The PDK used here is IHP SG13G2 with a modified .lib file: the timing, capacitance and power values were changed, while the .lef, .gds and wire RC files are unchanged. All results below are for the modified .lib, and differ from what the original PDK gives.

**config.mk**
```make
export PLATFORM = ihp-sg13g2
export DESIGN_NAME = alu_requester_flat
export DESIGN_NICKNAME = d
export VERILOG_FILES = /design/src/rtl/alu_requester_pkg.sv /design/src/rtl/alu_requester_if.sv /design/src/rtl/alu_requester.sv /design/src/flat_wrapper.sv
export SDC_FILE = /design/constraint.sdc
export NUM_CORES = 1
export LEC_CHECK = 0
export BUFFER_PORTS_ARGS = -buffer_cell sg13g2_buf_2
export CORE_UTILIZATION = 53
export CTS_CLUSTER_SIZE = 4
export DETAILED_ROUTE_END_ITERATION = 8
export LIB_FILES = /design/modified/sg13g2_stdcell_typ_1p20V_25C.lib
export PLACE_DENSITY = 0.9
export SYNTH_ARGS = -nofsm -noshare
export SYNTH_HDL_FRONTEND = slang
export SYNTH_SLANG_ARGS = --single-unit
```
**constraint.sdc**
```tcl
create_clock -name clk -period 2.6 [get_ports clk]
set_clock_uncertainty 0.1 [all_clocks]
set_input_delay 0.13 -clock clk [delete_from_list [all_inputs] [get_ports clk]]
set_output_delay 0.13 -clock clk [all_outputs]
set_load 0.05 [all_outputs]
```
**src/rtl/alu_requester_pkg.sv**
```systemverilog
// Shared types for the ALU requester: opcode and FSM state encodings,
// plus the result value reported on a timed-out command.
package alu_req_pkg;

  typedef enum logic [2:0] {
    NO_OP = 3'b000,
    ADD   = 3'b001,
    AND   = 3'b010,
    XOR   = 3'b011,
    MUL   = 3'b100
  } opcode_e;

  typedef enum logic [1:0] {
    IDLE,
    ISSUE,
    RESP,
    DRAIN
  } state_e;

  localparam logic [15:0] RSP_ERR_RESULT = 16'h0000;

endpackage

```
**src/rtl/alu_requester_if.sv**
```systemverilog
// Command stream, ALU pin bundle and response stream of the ALU requester.
// master = requester side, slave = sequencer/ALU side.
interface alu_requester_if;

  logic        cmd_valid;
  logic        cmd_ready;
  logic [7:0]  cmd_a;
  logic [7:0]  cmd_b;
  logic [2:0]  cmd_op;

  logic [7:0]  alu_A;
  logic [7:0]  alu_B;
  logic [2:0]  alu_op;
  logic        alu_start;
  logic        alu_done;
  logic [15:0] alu_result;

  logic        rsp_valid;
  logic        rsp_ready;
  logic [15:0] rsp_result;
  logic [2:0]  rsp_op;
  logic        rsp_error;

  modport master (
    input  cmd_valid, cmd_a, cmd_b, cmd_op,
    output cmd_ready,
    output alu_A, alu_B, alu_op, alu_start,
    input  alu_done, alu_result,
    output rsp_valid, rsp_result, rsp_op, rsp_error,
    input  rsp_ready
  );

  modport slave (
    output cmd_valid, cmd_a, cmd_b, cmd_op,
    input  cmd_ready,
    input  alu_A, alu_B, alu_op, alu_start,
    output alu_done, alu_result,
    input  rsp_valid, rsp_result, rsp_op, rsp_error,
    output rsp_ready
  );

endinterface

```
**src/rtl/alu_requester.sv**
```systemverilog
// Initiator for the start/done ALU protocol: one command in flight, response
// held until accepted, then a start-low drain. ALU_REQ_TIMEOUT_EN adds an issue timeout.
module alu_requester
  import alu_req_pkg::*;
#(
  parameter int unsigned DRAIN_CYCLES   = 4,
  parameter int unsigned TIMEOUT_CYCLES = 15
) (
  input logic        clk,
  input logic        reset_n,
  alu_requester_if.master bus
);

  localparam int unsigned DW = $clog2(DRAIN_CYCLES + 1);

  if (DRAIN_CYCLES < 1 || TIMEOUT_CYCLES < 1) begin : g_param_check
    $error("alu_requester: DRAIN_CYCLES and TIMEOUT_CYCLES must be at least 1");
  end

  state_e        state_q, state_d;
  logic [7:0]    alu_a_q, alu_a_d;
  logic [7:0]    alu_b_q, alu_b_d;
  logic [2:0]    alu_op_q, alu_op_d;
  logic          alu_start_q, alu_start_d;
  logic          rsp_valid_q, rsp_valid_d;
  logic [15:0]   rsp_result_q, rsp_result_d;
  logic [2:0]    rsp_op_q, rsp_op_d;
  logic [DW-1:0] drain_cnt_q, drain_cnt_d;

`ifdef ALU_REQ_TIMEOUT_EN
  localparam int unsigned TW = $clog2(TIMEOUT_CYCLES + 1);
  logic [TW-1:0] to_cnt_q, to_cnt_d;
  logic          rsp_error_q, rsp_error_d;
`endif

  always_comb begin
    state_d      = state_q;
    alu_a_d      = alu_a_q;
    alu_b_d      = alu_b_q;
    alu_op_d     = alu_op_q;
    alu_start_d  = alu_start_q;
    rsp_valid_d  = rsp_valid_q;
    rsp_result_d = rsp_result_q;
    rsp_op_d     = rsp_op_q;
    drain_cnt_d  = drain_cnt_q;
`ifdef ALU_REQ_TIMEOUT_EN
    to_cnt_d     = to_cnt_q;
    rsp_error_d  = rsp_error_q;
`endif

    unique case (state_q)
      IDLE: begin
        if (bus.cmd_valid) begin
          alu_a_d  = bus.cmd_a;
          alu_b_d  = bus.cmd_b;
          alu_op_d = bus.cmd_op;
`ifdef ALU_REQ_TIMEOUT_EN
          to_cnt_d    = '0;
          rsp_error_d = 1'b0;
`endif
          // The ALU never raises done for NO_OP, so answer it locally.
          if (bus.cmd_op == NO_OP) begin
            rsp_result_d = '0;
            rsp_op_d     = bus.cmd_op;
            rsp_valid_d  = 1'b1;
            state_d      = RESP;
          end else begin
            alu_start_d = 1'b1;
            state_d     = ISSUE;
          end
        end
      end

      ISSUE: begin
        if (bus.alu_done) begin
          rsp_result_d = bus.alu_result;
          rsp_op_d     = alu_op_q;
          rsp_valid_d  = 1'b1;
          alu_start_d  = 1'b0;
          state_d      = RESP;
        end
`ifdef ALU_REQ_TIMEOUT_EN
        else if (to_cnt_q == TW'(TIMEOUT_CYCLES - 1)) begin
          rsp_result_d = RSP_ERR_RESULT;
          rsp_op_d     = alu_op_q;
          rsp_error_d  = 1'b1;
          rsp_valid_d  = 1'b1;
          alu_start_d  = 1'b0;
          state_d      = RESP;
        end else begin
          to_cnt_d = to_cnt_q + 1'b1;
        end
`endif
      end

      RESP: begin
        if (bus.rsp_ready) begin
          rsp_valid_d = 1'b0;
          drain_cnt_d = DW'(DRAIN_CYCLES - 1);
          state_d     = DRAIN;
        end
      end

      DRAIN: begin
        // Any done pulse arriving here is stale and deliberately dropped.
        if (drain_cnt_q == '0) begin
          state_d = IDLE;
        end else begin
          drain_cnt_d = drain_cnt_q - 1'b1;
        end
      end

      default: state_d = IDLE;
    endcase
  end

  always_ff @(posedge clk or negedge reset_n) begin
    if (!reset_n) begin
      state_q      <= IDLE;
      alu_a_q      <= '0;
      alu_b_q      <= '0;
      alu_op_q     <= '0;
      alu_start_q  <= 1'b0;
      rsp_valid_q  <= 1'b0;
      rsp_result_q <= '0;
      rsp_op_q     <= '0;
      drain_cnt_q  <= '0;
`ifdef ALU_REQ_TIMEOUT_EN
      to_cnt_q     <= '0;
      rsp_error_q  <= 1'b0;
`endif
    end else begin
      state_q      <= state_d;
      alu_a_q      <= alu_a_d;
      alu_b_q      <= alu_b_d;
      alu_op_q     <= alu_op_d;
      alu_start_q  <= alu_start_d;
      rsp_valid_q  <= rsp_valid_d;
      rsp_result_q <= rsp_result_d;
      rsp_op_q     <= rsp_op_d;
      drain_cnt_q  <= drain_cnt_d;
`ifdef ALU_REQ_TIMEOUT_EN
      to_cnt_q     <= to_cnt_d;
      rsp_error_q  <= rsp_error_d;
`endif
    end
  end

  assign bus.cmd_ready  = (state_q == IDLE);
  assign bus.alu_A      = alu_a_q;
  assign bus.alu_B      = alu_b_q;
  assign bus.alu_op     = alu_op_q;
  assign bus.alu_start  = alu_start_q;
  assign bus.rsp_valid  = rsp_valid_q;
  assign bus.rsp_result = rsp_result_q;
  assign bus.rsp_op     = rsp_op_q;
`ifdef ALU_REQ_TIMEOUT_EN
  assign bus.rsp_error  = rsp_error_q;
`else
  assign bus.rsp_error  = 1'b0;
`endif

endmodule

```
**src/flat_wrapper.sv**
```systemverilog
// flat-port wrapper written by rule: the top's interface ports become plain ports
module alu_requester_flat import alu_req_pkg::*;
#(
  parameter int unsigned DRAIN_CYCLES   = 4,
  parameter int unsigned TIMEOUT_CYCLES = 15
)
  (clk, reset_n, bus_cmd_valid, bus_cmd_a, bus_cmd_b, bus_cmd_op, bus_cmd_ready, bus_alu_A, bus_alu_B, bus_alu_op, bus_alu_start, bus_alu_done, bus_alu_result, bus_rsp_valid, bus_rsp_result, bus_rsp_op, bus_rsp_error, bus_rsp_ready);
  alu_requester_if bus_i ();
  input logic clk;
  input logic reset_n;
  input wire logic [$bits(bus_i.cmd_valid)-1:0] bus_cmd_valid;
  input wire logic [$bits(bus_i.cmd_a)-1:0] bus_cmd_a;
  input wire logic [$bits(bus_i.cmd_b)-1:0] bus_cmd_b;
  input wire logic [$bits(bus_i.cmd_op)-1:0] bus_cmd_op;
  output wire logic [$bits(bus_i.cmd_ready)-1:0] bus_cmd_ready;
  output wire logic [$bits(bus_i.alu_A)-1:0] bus_alu_A;
  output wire logic [$bits(bus_i.alu_B)-1:0] bus_alu_B;
  output wire logic [$bits(bus_i.alu_op)-1:0] bus_alu_op;
  output wire logic [$bits(bus_i.alu_start)-1:0] bus_alu_start;
  input wire logic [$bits(bus_i.alu_done)-1:0] bus_alu_done;
  input wire logic [$bits(bus_i.alu_result)-1:0] bus_alu_result;
  output wire logic [$bits(bus_i.rsp_valid)-1:0] bus_rsp_valid;
  output wire logic [$bits(bus_i.rsp_result)-1:0] bus_rsp_result;
  output wire logic [$bits(bus_i.rsp_op)-1:0] bus_rsp_op;
  output wire logic [$bits(bus_i.rsp_error)-1:0] bus_rsp_error;
  input wire logic [$bits(bus_i.rsp_ready)-1:0] bus_rsp_ready;
  assign bus_i.cmd_valid = bus_cmd_valid;
  assign bus_i.cmd_a = bus_cmd_a;
  assign bus_i.cmd_b = bus_cmd_b;
  assign bus_i.cmd_op = bus_cmd_op;
  assign bus_cmd_ready = bus_i.cmd_ready;
  assign bus_alu_A = bus_i.alu_A;
  assign bus_alu_B = bus_i.alu_B;
  assign bus_alu_op = bus_i.alu_op;
  assign bus_alu_start = bus_i.alu_start;
  assign bus_i.alu_done = bus_alu_done;
  assign bus_i.alu_result = bus_alu_result;
  assign bus_rsp_valid = bus_i.rsp_valid;
  assign bus_rsp_result = bus_i.rsp_result;
  assign bus_rsp_op = bus_i.rsp_op;
  assign bus_rsp_error = bus_i.rsp_error;
  assign bus_i.rsp_ready = bus_rsp_ready;
  alu_requester #(.DRAIN_CYCLES(DRAIN_CYCLES), .TIMEOUT_CYCLES(TIMEOUT_CYCLES)) u_core (.clk(clk), .reset_n(reset_n), .bus(bus_i));
endmodule
```
**ihp-sg13g2_excerpts/config.mk**
```make
# Some lines of ihp-sg13g2/config.mk
# A value set with ?= is a default, which the design's own settings replace.
export DONT_USE_CELLS += \
sg13g2_lgcp_1 \
sg13g2_sighold \
sg13g2_slgcp_1 \
sg13g2_dfrbp_2
export IO_PLACER_V ?= Metal2
export IO_PLACER_H ?= Metal3
export CORE_MARGIN ?= 17.5
export PLACE_DENSITY ?= 0.65
export MIN_ROUTING_LAYER    ?= Metal2
export MAX_ROUTING_LAYER    ?= Metal5
```
**ihp-sg13g2_excerpts/tech.lef**
```lef
# Some lines of ihp-sg13g2/lef/sg13g2_tech.lef
LAYER Metal1
  TYPE ROUTING ;
  DIRECTION HORIZONTAL ;
  PITCH 0.42 ;
  WIDTH 0.16 ;
END Metal1
LAYER Metal2
  TYPE ROUTING ;
  DIRECTION VERTICAL ;
  PITCH 0.48 ;
  WIDTH 0.20 ;
END Metal2
LAYER Metal3
  TYPE ROUTING ;
  DIRECTION HORIZONTAL ;
  PITCH 0.42 ;
  WIDTH 0.20 ;
END Metal3
LAYER Metal4
  TYPE ROUTING ;
  DIRECTION VERTICAL ;
  PITCH 0.48 ;
  WIDTH 0.20 ;
END Metal4
LAYER Metal5
  TYPE ROUTING ;
  DIRECTION HORIZONTAL ;
  PITCH 0.42 ;
  WIDTH 0.20 ;
END Metal5
# Some lines of ihp-sg13g2/lef/sg13g2_stdcell.lef
SITE CoreSite
  CLASS CORE ;
  SIZE 0.48 BY 3.78 ;
END CoreSite
```
**ihp-sg13g2_excerpts/setRC.tcl**
```tcl
# Some lines of ihp-sg13g2/setRC.tcl
# kohm/um and pF/um, for estimates until the routed wires are extracted.
set_layer_rc -layer Metal2 -resistance 2.53519E-03 -capacitance 1.69121E-04
set_layer_rc -layer Metal3 -resistance 1.54329E-03 -capacitance 1.82832E-04
set_layer_rc -layer Metal4 -resistance 6.31424E-04 -capacitance 1.66454E-04
set_layer_rc -layer Metal5 -resistance 6.84051E-04 -capacitance 8.57431E-05
set_wire_rc -signal -resistance 2.07259E-03 -capacitance 1.73072E-04
set_wire_rc -clock -resistance 2.48603E-03 -capacitance 1.44812E-04
```
**ihp-sg13g2_excerpts/modified/cells.lib**
```liberty
/* Modified .lib (not the original IHP SG13G2 values) */
/* An excerpt, not the whole library; the values are the modified ones that the flow read. Cells:
   for some kinds of gate, the type with the most instances after synthesis of the first run. It
   also covers part of the worst setup path after synthesis of the first run. Some of that path's
   arcs have their delay table, with only the index points near the path's slews and loads. Where
   several tables fit an arc's edges, the slowest sets its delay; tables that set no delay on this
   path are left out. The other tables are samples, cut to their first index points. Everything else
   is left out. */
/* /design/modified/sg13g2_stdcell_typ_1p20V_25C.lib (modified) */
library (sg13g2_stdcell_typ_1p20V_25C) {
  delay_model : table_lookup;
  capacitive_load_unit (1,pf);
  leakage_power_unit : "1pW";
  time_unit : "1ns";
  voltage_unit : "1V";
  input_threshold_pct_fall : 50;
  input_threshold_pct_rise : 50;
  nom_voltage : 1.2;
  output_threshold_pct_fall : 50;
  output_threshold_pct_rise : 50;
  slew_lower_threshold_pct_fall : 20;
  slew_lower_threshold_pct_rise : 20;
  slew_upper_threshold_pct_fall : 80;
  slew_upper_threshold_pct_rise : 80;
  power_lut_template (POWER_7x7ds1) {
    variable_1 : input_transition_time;
    variable_2 : total_output_net_capacitance;
  }
  lu_table_template (TIMING_DELAY_7x7ds1) {
    variable_1 : input_net_transition;
    variable_2 : total_output_net_capacitance;
  }
  power_lut_template (passive_POWER_7x1ds1) {
    variable_1 : input_transition_time;
  }
  cell (sg13g2_a21oi_1) {
    area : 9.072;
    cell_leakage_power : 116.767;
    pin (Y) {
      direction : "output";
      function : "!((A1*A2)+B1)";
      timing () {
        related_pin : "A1";
        timing_sense : negative_unate;
        timing_type : combinational;
        cell_rise (TIMING_DELAY_7x7ds1) {
          index_1 ("0.0186, 0.0966");
          index_2 ("0.001, 0.0234, 0.039");
          values ( \
            "0.0516012, 0.196573, 0.29561", \
            "0.0799126, 0.232278, 0.331781" \
          );
        }
      }
    }
    pin (A1) {
      direction : "input";
      capacitance : 0.00367698;
    }
    pin (A2) {
      direction : "input";
      capacitance : 0.00372038;
    }
    pin (B1) {
      direction : "input";
      capacitance : 0.00351151;
    }
  }
  cell (sg13g2_and2_1) {
    area : 9.072;
    cell_leakage_power : 133.482;
    pin (X) {
      direction : "output";
      function : "(A*B)";
      timing () {
        related_pin : "A";
        timing_sense : positive_unate;
        timing_type : combinational;
        cell_rise (TIMING_DELAY_7x7ds1) {
          index_1 ("0.0186, 0.0966, 0.174");
          index_2 ("0.001, 0.0234");
          values ( \
            "0.0450823, 0.0918558", \
            "0.0669713, 0.114407", \
            "0.0813355, 0.129333" \
          );
        }
      }
    }
    pin (A) {
      direction : "input";
      capacitance : 0.00264426;
    }
    pin (B) {
      direction : "input";
      capacitance : 0.00263756;
    }
  }
  cell (sg13g2_buf_2) {
    area : 9.072;
    cell_leakage_power : 139.79;
    pin (X) {
      direction : "output";
      function : "A";
      timing () {
        related_pin : "A";
        timing_sense : positive_unate;
        timing_type : combinational;
        cell_fall (TIMING_DELAY_7x7ds1) {
          index_1 ("0.0186, 0.0966, 0.174");
          index_2 ("0.001, 0.0468, 0.078");
          values ( \
            "0.0488382, 0.0980544, 0.126165", \
            "0.077863, 0.128119, 0.156298", \
            "0.0969456, 0.148726, 0.177026" \
          );
        }
      }
    }
    pin (A) {
      direction : "input";
      capacitance : 0.00288119;
    }
  }
  cell (sg13g2_buf_4) {
    area : 14.5152;
    pin (X) {
      direction : "output";
      function : "A";
      timing () {
        related_pin : "A";
        timing_sense : positive_unate;
        timing_type : combinational;
        cell_fall (TIMING_DELAY_7x7ds1) {
          index_1 ("0.0186, 0.0966");
          index_2 ("0.001, 0.0936");
          values ( \
            "0.0499557, 0.101317", \
            "0.0798761, 0.132044" \
          );
        }
      }
    }
    pin (A) {
      direction : "input";
      capacitance : 0.00407237;
    }
  }
  cell (sg13g2_dfrbpq_1) {
    area : 48.9888;
    cell_leakage_power : 694.302;
    pin (Q) {
      direction : "output";
      function : "IQ";
      timing () {
        related_pin : "CLK";
        timing_sense : non_unate;
        timing_type : rising_edge;
        cell_fall (TIMING_DELAY_7x7ds1) {
          index_1 ("0.0186, 0.0966, 0.174");
          index_2 ("0.001, 0.0234, 0.039");
          values ( \
            "0.161999, 0.219574, 0.255918", \
            "0.201489, 0.259196, 0.295683", \
            "0.228036, 0.285712, 0.32216" \
          );
        }
      }
    }
    pin (CLK) {
      direction : "input";
      capacitance : 0.00290816;
      internal_power () {
        rise_power (passive_POWER_7x1ds1) {
          index_1 ("0.0186, 0.0966, 0.174");
          values ( \
            "0.0141399, 0.0136454, 0.0136792" \
          );
        }
      }
    }
    pin (D) {
      direction : "input";
      capacitance : 0.0014906;
    }
    pin (RESET_B) {
      direction : "input";
      capacitance : 0.00534099;
    }
    ff (IQ,IQN) {
      clear : "RESET_B'";
      clocked_on : "CLK";
      next_state : "D";
    }
  }
  cell (sg13g2_inv_1) {
    area : 5.4432;
    cell_leakage_power : 54.8128;
    pin (Y) {
      direction : "output";
      function : "!(A)";
      timing () {
        related_pin : "A";
        timing_sense : negative_unate;
        timing_type : combinational;
        cell_rise (TIMING_DELAY_7x7ds1) {
          index_1 ("0.0186, 0.0966, 0.174");
          index_2 ("0.001, 0.0234, 0.039");
          values ( \
            "0.01748, 0.0721624, 0.108916", \
            "0.0338584, 0.108272, 0.146491", \
            "0.0420404, 0.136876, 0.179551" \
          );
        }
      }
    }
    pin (A) {
      direction : "input";
      capacitance : 0.00249468;
    }
  }
  cell (sg13g2_mux2_1) {
    area : 18.144;
    cell_leakage_power : 182.291;
    pin (X) {
      direction : "output";
      function : "(!S*A0)+(S*A1)";
      timing () {
        related_pin : "S";
        timing_sense : negative_unate;
        timing_type : combinational;
        when : "(A0 * !A1)";
        cell_rise (TIMING_DELAY_7x7ds1) {
          index_1 ("0.0186, 0.0966");
          index_2 ("0.001, 0.0234, 0.039");
          values ( \
            "0.12134, 0.194044, 0.239911", \
            "0.156306, 0.229119, 0.275001" \
          );
        }
      }
      internal_power () {
        related_pin : "S";
        rise_power (POWER_7x7ds1) {
          index_1 ("0.0186, 0.0966");
          index_2 ("0.001, 0.0234, 0.039");
          values ( \
            "0.0134336, 0.0139969, 0.0140376", \
            "0.0132984, 0.0138332, 0.0139196" \
          );
        }
      }
    }
    pin (A0) {
      direction : "input";
      capacitance : 0.00339227;
    }
    pin (A1) {
      direction : "input";
      capacitance : 0.00351922;
    }
    pin (S) {
      direction : "input";
      capacitance : 0.00616138;
    }
  }
  cell (sg13g2_nand2_1) {
    area : 7.2576;
    pin (Y) {
      direction : "output";
      function : "!(A*B)";
      timing () {
        related_pin : "B";
        timing_sense : negative_unate;
        timing_type : combinational;
        cell_fall (TIMING_DELAY_7x7ds1) {
          index_1 ("0.174, 0.3294");
          index_2 ("0.001, 0.0234");
          values ( \
            "0.0850669, 0.225813", \
            "0.106183, 0.284724" \
          );
        }
      }
    }
    pin (A) {
      direction : "input";
      capacitance : 0.00259734;
    }
    pin (B) {
      direction : "input";
      capacitance : 0.00268031;
    }
  }
  cell (sg13g2_nand3_1) {
    area : 9.072;
    cell_leakage_power : 66.2604;
    pin (Y) {
      direction : "output";
      function : "!(A*B*C)";
    }
    pin (A) {
      direction : "input";
      capacitance : 0.00259179;
    }
    pin (B) {
      direction : "input";
      capacitance : 0.00270854;
    }
    pin (C) {
      direction : "input";
      capacitance : 0.00268125;
    }
  }
  cell (sg13g2_nor2_1) {
    area : 7.2576;
    cell_leakage_power : 63.8511;
    pin (Y) {
      direction : "output";
      function : "!(A+B)";
    }
    pin (A) {
      direction : "input";
      capacitance : 0.00328393;
    }
    pin (B) {
      direction : "input";
      capacitance : 0.00315258;
    }
  }
  cell (sg13g2_nor2_2) {
    area : 10.8864;
    pin (Y) {
      direction : "output";
      function : "!(A+B)";
      timing () {
        related_pin : "B";
        timing_sense : negative_unate;
        timing_type : combinational;
        cell_rise (TIMING_DELAY_7x7ds1) {
          index_1 ("0.0186, 0.0966");
          index_2 ("0.0234, 0.039, 0.0648");
          values ( \
            "0.0814401, 0.118879, 0.180204", \
            "0.109258, 0.147538, 0.209293" \
          );
        }
      }
    }
    pin (A) {
      direction : "input";
      capacitance : 0.00626759;
    }
    pin (B) {
      direction : "input";
      capacitance : 0.00605267;
    }
  }
  cell (sg13g2_o21ai_1) {
    area : 9.072;
    cell_leakage_power : 200.091;
    pin (Y) {
      direction : "output";
      function : "!((A1+A2)*B1)";
      timing () {
        related_pin : "A1";
        timing_sense : negative_unate;
        timing_type : combinational;
        cell_rise (TIMING_DELAY_7x7ds1) {
          index_1 ("0.0186, 0.0966");
          index_2 ("0.001, 0.0234");
          values ( \
            "0.0668415, 0.223627", \
            "0.0953483, 0.256032" \
          );
        }
      }
      internal_power () {
        related_pin : "B1";
        rise_power (POWER_7x7ds1) {
          index_1 ("0.0186, 0.0966, 0.174");
          index_2 ("0.001, 0.0234");
          values ( \
            "0.00333145, 0.00434171", \
            "0.00302975, 0.00387741", \
            "0.00332143, 0.00359285" \
          );
        }
      }
    }
    pin (A1) {
      direction : "input";
      capacitance : 0.00340527;
    }
    pin (A2) {
      direction : "input";
      capacitance : 0.00337401;
    }
    pin (B1) {
      direction : "input";
      capacitance : 0.00324173;
    }
  }
  cell (sg13g2_or3_1) {
    area : 12.7008;
    cell_leakage_power : 149.965;
    pin (X) {
      direction : "output";
      function : "(A+B+C)";
      timing () {
        related_pin : "A";
        timing_sense : positive_unate;
        timing_type : combinational;
        cell_rise (TIMING_DELAY_7x7ds1) {
          index_1 ("0.0186, 0.0966");
          index_2 ("0.001, 0.0234");
          values ( \
            "0.0438984, 0.089894", \
            "0.0717006, 0.117964" \
          );
        }
      }
    }
    pin (A) {
      direction : "input";
      capacitance : 0.00228292;
    }
    pin (B) {
      direction : "input";
      capacitance : 0.00222431;
    }
    pin (C) {
      direction : "input";
      capacitance : 0.00211471;
    }
  }
  cell (sg13g2_tielo) {
    area : 7.2576;
    cell_leakage_power : 45.1214;
    pin (L_LO) {
      direction : "output";
      function : "0";
    }
  }
}
```
# results with the modified .lib
The excerpt's cells in the synthesized netlist of the first run
{"lib_cell": "dfrbpq_1", "n": 45, "total_area_um2": 2204.5}
{"lib_cell": "o21ai_1", "n": 23, "total_area_um2": 208.7}
{"lib_cell": "mux2_1", "n": 21, "total_area_um2": 381.0}
{"lib_cell": "inv_1", "n": 20, "total_area_um2": 108.9}
{"lib_cell": "nand3_1", "n": 17, "total_area_um2": 154.2}
{"lib_cell": "a21oi_1", "n": 12, "total_area_um2": 108.9}
{"lib_cell": "nor2_1", "n": 7, "total_area_um2": 50.8}
{"lib_cell": "buf_2", "n": 5, "total_area_um2": 45.4}
{"lib_cell": "nand2_1", "n": 4, "total_area_um2": 29.0}
{"lib_cell": "nor2_2", "n": 2, "total_area_um2": 21.8}
{"lib_cell": "buf_4", "n": 1, "total_area_um2": 14.5}
{"lib_cell": "or3_1", "n": 1, "total_area_um2": 12.7}
{"lib_cell": "and2_1", "n": 1, "total_area_um2": 9.1}
{"lib_cell": "tielo", "n": 1, "total_area_um2": 7.3}
{"lib_cell": "other types (9)", "n": 22, "total_area_um2": 234.0}
{"lib_cell": "all cells", "n": 182, "total_area_um2": 3590.6}

Cell delays on the worst setup path before layout of the first run
No wires, ideal clock.
{"block": "synth_path_start", "kind": "reg2reg", "launch_clk_at_ns": 0.0000}
{"lib_cell": "dfrbpq_1", "pins": "CLK to Q", "edge_in_out": "rise to fall", "input_transition_ns": 0.0000, "fanout": 1, "output_load_pF": 0.0028, "arc_delay_ns": 0.1573, "t_out_ns": 0.1573}
{"lib_cell": "buf_2", "pins": "A to X", "edge_in_out": "fall to fall", "input_transition_ns": 0.0207, "fanout": 8, "output_load_pF": 0.0262, "arc_delay_ns": 0.0767, "t_out_ns": 0.2340}
{"lib_cell": "nor2_2", "pins": "B to Y", "edge_in_out": "fall to rise", "input_transition_ns": 0.0418, "fanout": 3, "output_load_pF": 0.0566, "arc_delay_ns": 0.1692, "t_out_ns": 0.4032}
{"lib_cell": "nand2_1", "pins": "B to Y", "edge_in_out": "rise to fall", "input_transition_ns": 0.2029, "fanout": 1, "output_load_pF": 0.0028, "arc_delay_ns": 0.1011, "t_out_ns": 0.5043}
{"lib_cell": "buf_2", "pins": "A to X", "edge_in_out": "fall to fall", "input_transition_ns": 0.0588, "fanout": 10, "output_load_pF": 0.0588, "arc_delay_ns": 0.1244, "t_out_ns": 0.6287}
{"lib_cell": "buf_4", "pins": "A to X", "edge_in_out": "fall to fall", "input_transition_ns": 0.0800, "fanout": 10, "output_load_pF": 0.0610, "arc_delay_ns": 0.1072, "t_out_ns": 0.7359}
{"lib_cell": "mux2_1", "pins": "S to X", "edge_in_out": "fall to rise", "input_transition_ns": 0.0489, "fanout": 1, "output_load_pF": 0.0015, "arc_delay_ns": 0.1365, "t_out_ns": 0.8724}
{"block": "synth_capture", "arrival_time_ns": 0.8724, "t_required_ns": 2.3722, "slack_ns": 1.4998}

# results with the modified .lib
==> out/metrics.yaml, run 1 <==
drt:
  antenna_left: 0
  vias_per_cell: 5.62
  drt_wl_total_um: 7390
  avgRoutedWirePerCell_um: 25.7
  drc: 0
  via_count: 1613
  drtIter0Drc: 94
  dr.pass1.iters: 4
final_layout:
  final_cell_mix: "buf_2, dfrbpq_1, o21ai_1"
  mostFrequentLayoutCell: "buf_2"
  drive_gt1_share_pct: 33.1
  syn_to_final_growth_pct: 26.9
  fill_cells: 295
  fin_nets: 326
  diodes: 0
grt:
  grt_pass1_wl_um: 11600
  grt_pass1_vias: 1702
  grt_usage_pct: 7.72
  antenna_found_initial: 0
  grt_max_degree: 9
  grt_overflow: 0
power_and_ir_drop:
  power_density_nw_per_um2: 791
  power_w: 0.00360
  vdd_drop_max_uv: 4150
  p_leak_nw: 134
die:
  die_area_um2: 13800
  initial_utilization_pct: 55.4
  die_y_um: 117
  die_w_um: 117
  core_area_um2: 6480
  nWellTaps: 0
  rows: 21
  io_pins: 82
cts:
  cts_buffers: 9
  post_cts_resized: 0
  postCtsSetupBuffers: 0
  cts.sinks: 45
  max-clock-path-buffers: 2
  root_buffer: "buf_4"
  clkTransAtPathRegs_ns: 0.04
  cts_tree: "built"
  cts_hold_buffers: 2
  clk_latency_ns: 0.18
  htree_levels: 3
synth:
  synthTopCellsByArea: "dfrbpq_1, mux2_1, o21ai_1"
  postSynthAreaPerCell_um2: 19.7
  yosysUniqueCellTypes: 23
  ys_seq_area_share_pct: 61.4
  syn-cell-area_um2: 3590
  yosysWarnings: 1
  synth.largest_area_cell: "dfrbpq_1"
  synth_top_area_share_pct: 61.4
  synthCells: 182
  synth_nets: 222
  synth-seq-cells: 45
placed_design:
  gp_congestion: 0.507
  dpl.hpwl_um: 6070
  io_buffers: 80
job:
  drv_cap: 0
sta:
  max_slew_margin_pct: 83.9
  finalCriticalPeriod_ns: 1.65
  post-route-period-util_pct: 63.6
  drv_fanout: 0
  hold_viol_final: 0
  rsz0062_at_grt: "no"
  max_clock_freq_mhz: 604
  drv_slew: 0
  worst_slew_pin_slew_ns: 0.404
  finalSetupViolations: 0
  setup_tns_ns: 0
setup_path:
  arrival_ns: 1.58
  critPathCaptureType: "flip-flop"
  ff2ff_path_depth: 7
  path_max_fanout: 8
  start_kind: "flip-flop"
  critPathKind: "flip-flop to flip-flop"
  crit_required_ns: 2.53
run_status:
  status: "complete, no violations"
hold_path:
  hold_path_class: "primary input to flip-flop"
  hold_path_depth: 3
[registers in the layout, indices dropped and copies added (netlist names)]
signal	count
u_core.bus.alu_A	8
u_core.bus.alu_B	8
u_core.bus.alu_op	3
u_core.bus.alu_start	1
u_core.bus.rsp_op	3
u_core.bus.rsp_result	16
u_core.bus.rsp_valid	1
u_core.drain_cnt_q	3
u_core.state_q	2
[synthesized netlist by cell type]
library cell  count
dfrbpq_1         45
o21ai_1          23
mux2_1           21
inv_1            20
nand3_1          17
a21oi_1          12
nor2_1            7
nor2b_1           6
buf_1             5
buf_2             5
nand2_1           4
nand2b_1          3
a22oi_1           2
buf_8             2
nor2_2            2
a21oi_2           1
a221oi_1          1
and2_1            1
buf_4             1
nor3_1            1
or2_1             1
or3_1             1
tielo             1
[power breakdown]
part	switching [W]	internal (W)
clock network	0.000152	0.000215
logic	0.000788	0.000544
registers	0.000127	0.00178
total	0.00107	0.00254
[cell families after synthesis]
logic type | synth area share (%)
other | 0.202
muxes | 10.6
DFF | 61.4
AOI/OAI and AO/OA | 10.3
buffers and inverters | 7.02
and+or+nand+nor | 10.5
[path summary, 6_finish.rpt]
check                                           start                         to  slack (ns)
worst max register to register      u_core.state_q[0]   u_core.bus.rsp_result[3]        0.95
min in group asynchronous                     reset_n        u_core.bus.alu_B[3]        0.05
worst min register to register  u_core.drain_cnt_q[2]      u_core.drain_cnt_q[2]        0.20
max in group asynchronous                     reset_n  u_core.bus.rsp_result[14]        1.96
worst min-delay path                bus_alu_result[8]   u_core.bus.rsp_result[8]       0.009
worst max-delay path                u_core.state_q[0]   u_core.bus.rsp_result[3]        0.95
[cell type report]
| class | count | area, um2 | area share [%] |
|---|---|---|---|
| timing repair buffer | 106 | 951 | 20.9 |
| sequential | 45 | 2200 | 48.4 |
| clock buffer | 12 | 158 | 3.46 |
| multi-input combinational | 103 | 1130 | 24.7 |
| tie | 1 | 7.26 | 0.159 |
| inverter | 20 | 109 | 2.39 |
[worst max-delay path, stage by stage (launching register included)]
cell and delay (ns):
dfrbpq_1 0.21, buf_1 0.12, nand2b_1 0.16, a221oi_1 0.40, buf_1 0.16, buf_1 0.14
nand3_1 0.14, o21ai_1 0.07
[metrics by stage]
stage | hold WS [ns] | setup slack (ns) | cells | utilization (%) | instance area, um2
6_report | 0.00932 | 0.945 | 287 | 70.3 | 4560
5_1_grt | 0.00193 | 0.822 | 287 | 70.3 | 4560
4_1_cts | 0.00183 | 0.956 | 285 | 69.8 | 4520
3_5_place_dp | 0.192 | 0.977 | 271 | 66.9 | 4330
3_3_place_gp | 0.184 | 1.13 | 271 | 66.9 | 4330
2_1_floorplan | 0.132 | 1.50 | 182 | - | 3590
[metal layers]
metal	global-route usage, %	part of all wire (%)	vias to the layer above	routed length, um
Metal1	-	-	853	-
Metal5	0	0	-	0
Metal4	0	1.9	0	139
Metal3	11.4	43	32	3170
Metal2	20.7	55	728	4080
No activity file was read; power rests on OpenSTA's default activity.
==> run 2: changes to the inputs <==
--- a/config.mk
+++ b/config.mk
@@ -5,12 +5,13 @@
 export SDC_FILE = /design/constraint.sdc
 export NUM_CORES = 1
 export LEC_CHECK = 0
+export ABC_AREA = 1
 export BUFFER_PORTS_ARGS = -buffer_cell sg13g2_buf_2
-export CORE_UTILIZATION = 53
+export CORE_UTILIZATION = 50
 export CTS_CLUSTER_SIZE = 4
 export DETAILED_ROUTE_END_ITERATION = 8
 export LIB_FILES = /design/modified/sg13g2_stdcell_typ_1p20V_25C.lib
-export PLACE_DENSITY = 0.9
+export PLACE_DENSITY = 0.85
 export SYNTH_ARGS = -nofsm -noshare
 export SYNTH_HDL_FRONTEND = slang
 export SYNTH_SLANG_ARGS = --single-unit
==> constraint.sdc (replaced) <==
create_clock -name clk -period 1.66 [get_ports clk]
set_clock_uncertainty 0.1 [all_clocks]
set_input_delay 0.083 -clock clk [delete_from_list [all_inputs] [get_ports clk]]
set_output_delay 0.083 -clock clk [all_outputs]
set_load 0.05 [all_outputs]
# results with the modified .lib
==> run 2 against run 1 <==
Effect of this change: non-clock buffer count rose by 9; synthesized area up 7.2%; first-iteration DRC count up 11%; critical path depth up 1; total power increased by 76%; hold slack improved by 0.0095 ns; largest cell class unchanged.
==> out/metrics.yaml, run 2 <==
sta:
  finalSetupViolations: 0
  max_slew_margin_pct: 90.5
  worst_slew_pin_slew_ns: 0.239
  rsz0062_at_grt: "no"
  drv_fanout: 0
  drv_slew: 0
  setup_tns_ns: 0
  layout_setup_ws_ns: 0.391
  finalCriticalPeriod_ns: 1.27
  post-route-period-util_pct: 76.4
  max_clock_freq_mhz: 788
  hold_viol_final: 0
synth:
  syn-cell-area_um2: 3850
  synth-seq-cells: 45
  synth.largest_area_cell: "dfrbpq_1"
  synth_nets: 252
  synthCells: 212
  yosysUniqueCellTypes: 22
  ys_seq_area_share_pct: 57.3
  ys.flop_type: "dfrbpq_1"
  postSynthAreaPerCell_um2: 18.2
  yosys-top-cells-count: "dfrbpq_1, nor2_1, nor3_1"
  synth_top_area_share_pct: 57.3
  synthTopCellsByArea: "dfrbpq_1, mux2_1, nor2_1"
  yosysWarnings: 1
  synthMostInstantiatedCell: "dfrbpq_1"
cts:
  cts.sinks: 45
  clk_latency_ns: 0.18
  cts_buffers: 9
  clkTransAtPathRegs_ns: 0.04
  cts_hold_buffers: 16
  postCtsSetupBuffers: 0
  root_buffer: "buf_4"
  post_cts_resized: 0
  cts_tree: "built"
  htree_levels: 3
  max-clock-path-buffers: 2
die:
  die_w_um: 123
  die_area_um2: 15100
  initial_utilization_pct: 53.0
  core_area_um2: 7260
  io_pins: 82
  rows: 22
  die_y_um: 123
  nWellTaps: 0
final_layout:
  fin_nets: 368
  regArea_um2: 2200
  largest_register_ffs: 16
  mostFrequentLayoutCell: "buf_2"
  multiInputGateArea_um2: 1450
  diodes: 0
  fill_cells: 341
  fin_area_um2: 5010
  syn_to_final_growth_pct: 30.2
  final_cell_mix: "buf_2, dfrbpq_1, nor2_1"
  drive_gt1_share_pct: 36.5
placed_design:
  pre_cts_ws_ns: 0.439
  dpl_cell_area_um2: 4590
  io_buffers: 80
  dpl.hpwl_um: 6200
  gp_congestion: 0.505
grt:
  grt_pass1_wl_um: 13000
  antenna_found_initial: 0
  grt_pass1_vias: 1939
  grt_max_degree: 9
  grt_usage_pct: 7.83
  grt_overflow: 0
setup_path:
  crit_slowest_cell: "dfrbpq_1"
  cp_top_family: "simple AND/OR/NAND/NOR gates"
  critPathCaptureType: "flip-flop"
  path_cells: "inv_4 > nor3_1 > nor2_2 > nand2_2 > buf_1 > buf_1 > nor3_1 > nor2_1"
  arrival_ns: 1.22
  crit_required_ns: 1.61
  start_kind: "flip-flop"
  critPathKind: "flip-flop to flip-flop"
  cp_num_buf_inv: 3
  critPathMaxStageDelay_ns: 0.29
  path_max_fanout: 8
hold_path:
  hold_path_class: "primary input to flip-flop"
run_status:
  status: "complete, no violations"
drt:
  antenna_left: 0
  vias_per_cell: 5.44
  drc: 0
  dr.pass1.iters: 4
  avgRoutedWirePerCell_um: 25.1
  drt_wl_total_um: 8270
  via_count: 1790
  drtIter0Drc: 104
power_and_ir_drop:
  power_density_nw_per_um2: 1260
  vdd_drop_max_uv: 11800
  p_leak_nw: 152
job:
  drv_cap: 0
## run 2: changes by cell type after synthesis, moves of 3 or more
| cell | delta |
|---|---|
| nor3_1 | +26 |
| nor2_2 | +21 |
| mux2_1 | -5 |
| a21oi_1 | -9 |
| nand2b_1 | -3 |
| nor2_1 | +28 |
| nand3_1 | -17 |
| and2_1 | +18 |
| o21ai_1 | -20 |
| a21o_1 | +3 |
| inv_1 | -10 |
## run 2: area by class of cell
type,count,share of cell area [%]
flip-flops and latches,45,44.0
multi-input cells,145,29.0
repair buffers,115,22.4
clock buffers,12,3.15
inverters,11,1.30
tie cells,1,0.145
## run 2: power breakdown
group | internal (W) | switching (W)
combinational | 0.00110 | 0.00158
clock | 0.000337 | 0.000242
sequential | 0.00285 | 0.000229
total | 0.00428 | 0.00206
## run 2: metal layers
layer / wire [um] / global-route usage [%] / vias to the layer above
Metal1: - / - / 946
Metal2: 4860 / 22.1 / 796
Metal3: 2960 / 10.3 / 48
Metal4: 446 / 0.553 / 0
Metal5: 0 / 0 / -
## run 2: logic make-up after synthesis
| logic type | Yosys count | share of synthesized area, % |
|---|---|---|
| muxes | 16 | 7.54 |
| and+or+nand+nor | 120 | 27.8 |
| buffers and inverters | 21 | 4.81 |
| other | 1 | 0.189 |
| DFF | 45 | 57.3 |
| AOI/OAI and AO/OA | 9 | 2.40 |
## run 2: through the flow
step | hold slack (ns) | instances | power (W) | util (%)
final | 0.0188 | 329 | 0.00634 | 69.0
after global routing | 0.0154 | 329 | 0.00663 | 69.0
after CTS | 0.0177 | 329 | 0.00635 | 69.0
after detailed placement | 0.153 | 301 | 0.00573 | 63.2
after global placement | 0.152 | 301 | 0.00567 | 63.2
after floorplan | 0.0849 | 212 | 0.00503 | -
## run 2: final timing paths
kind	start	endpoint	slack [ns]	cells past startpoint
worst max-delay path	u_core.state_q[0]	u_core.bus.rsp_result[2]	0.39	8
worst min-delay path	bus_cmd_b[6]	u_core.bus.alu_B[6]	0.02	2
worst max register to register	u_core.state_q[0]	u_core.bus.rsp_result[2]	0.39	8
worst min register to register	u_core.drain_cnt_q[2]	u_core.drain_cnt_q[2]	0.18	1
max in group asynchronous	reset_n	u_core.bus.rsp_result[12]	0.76	4
min in group asynchronous	reset_n	u_core.bus.alu_A[0]	0.26	2
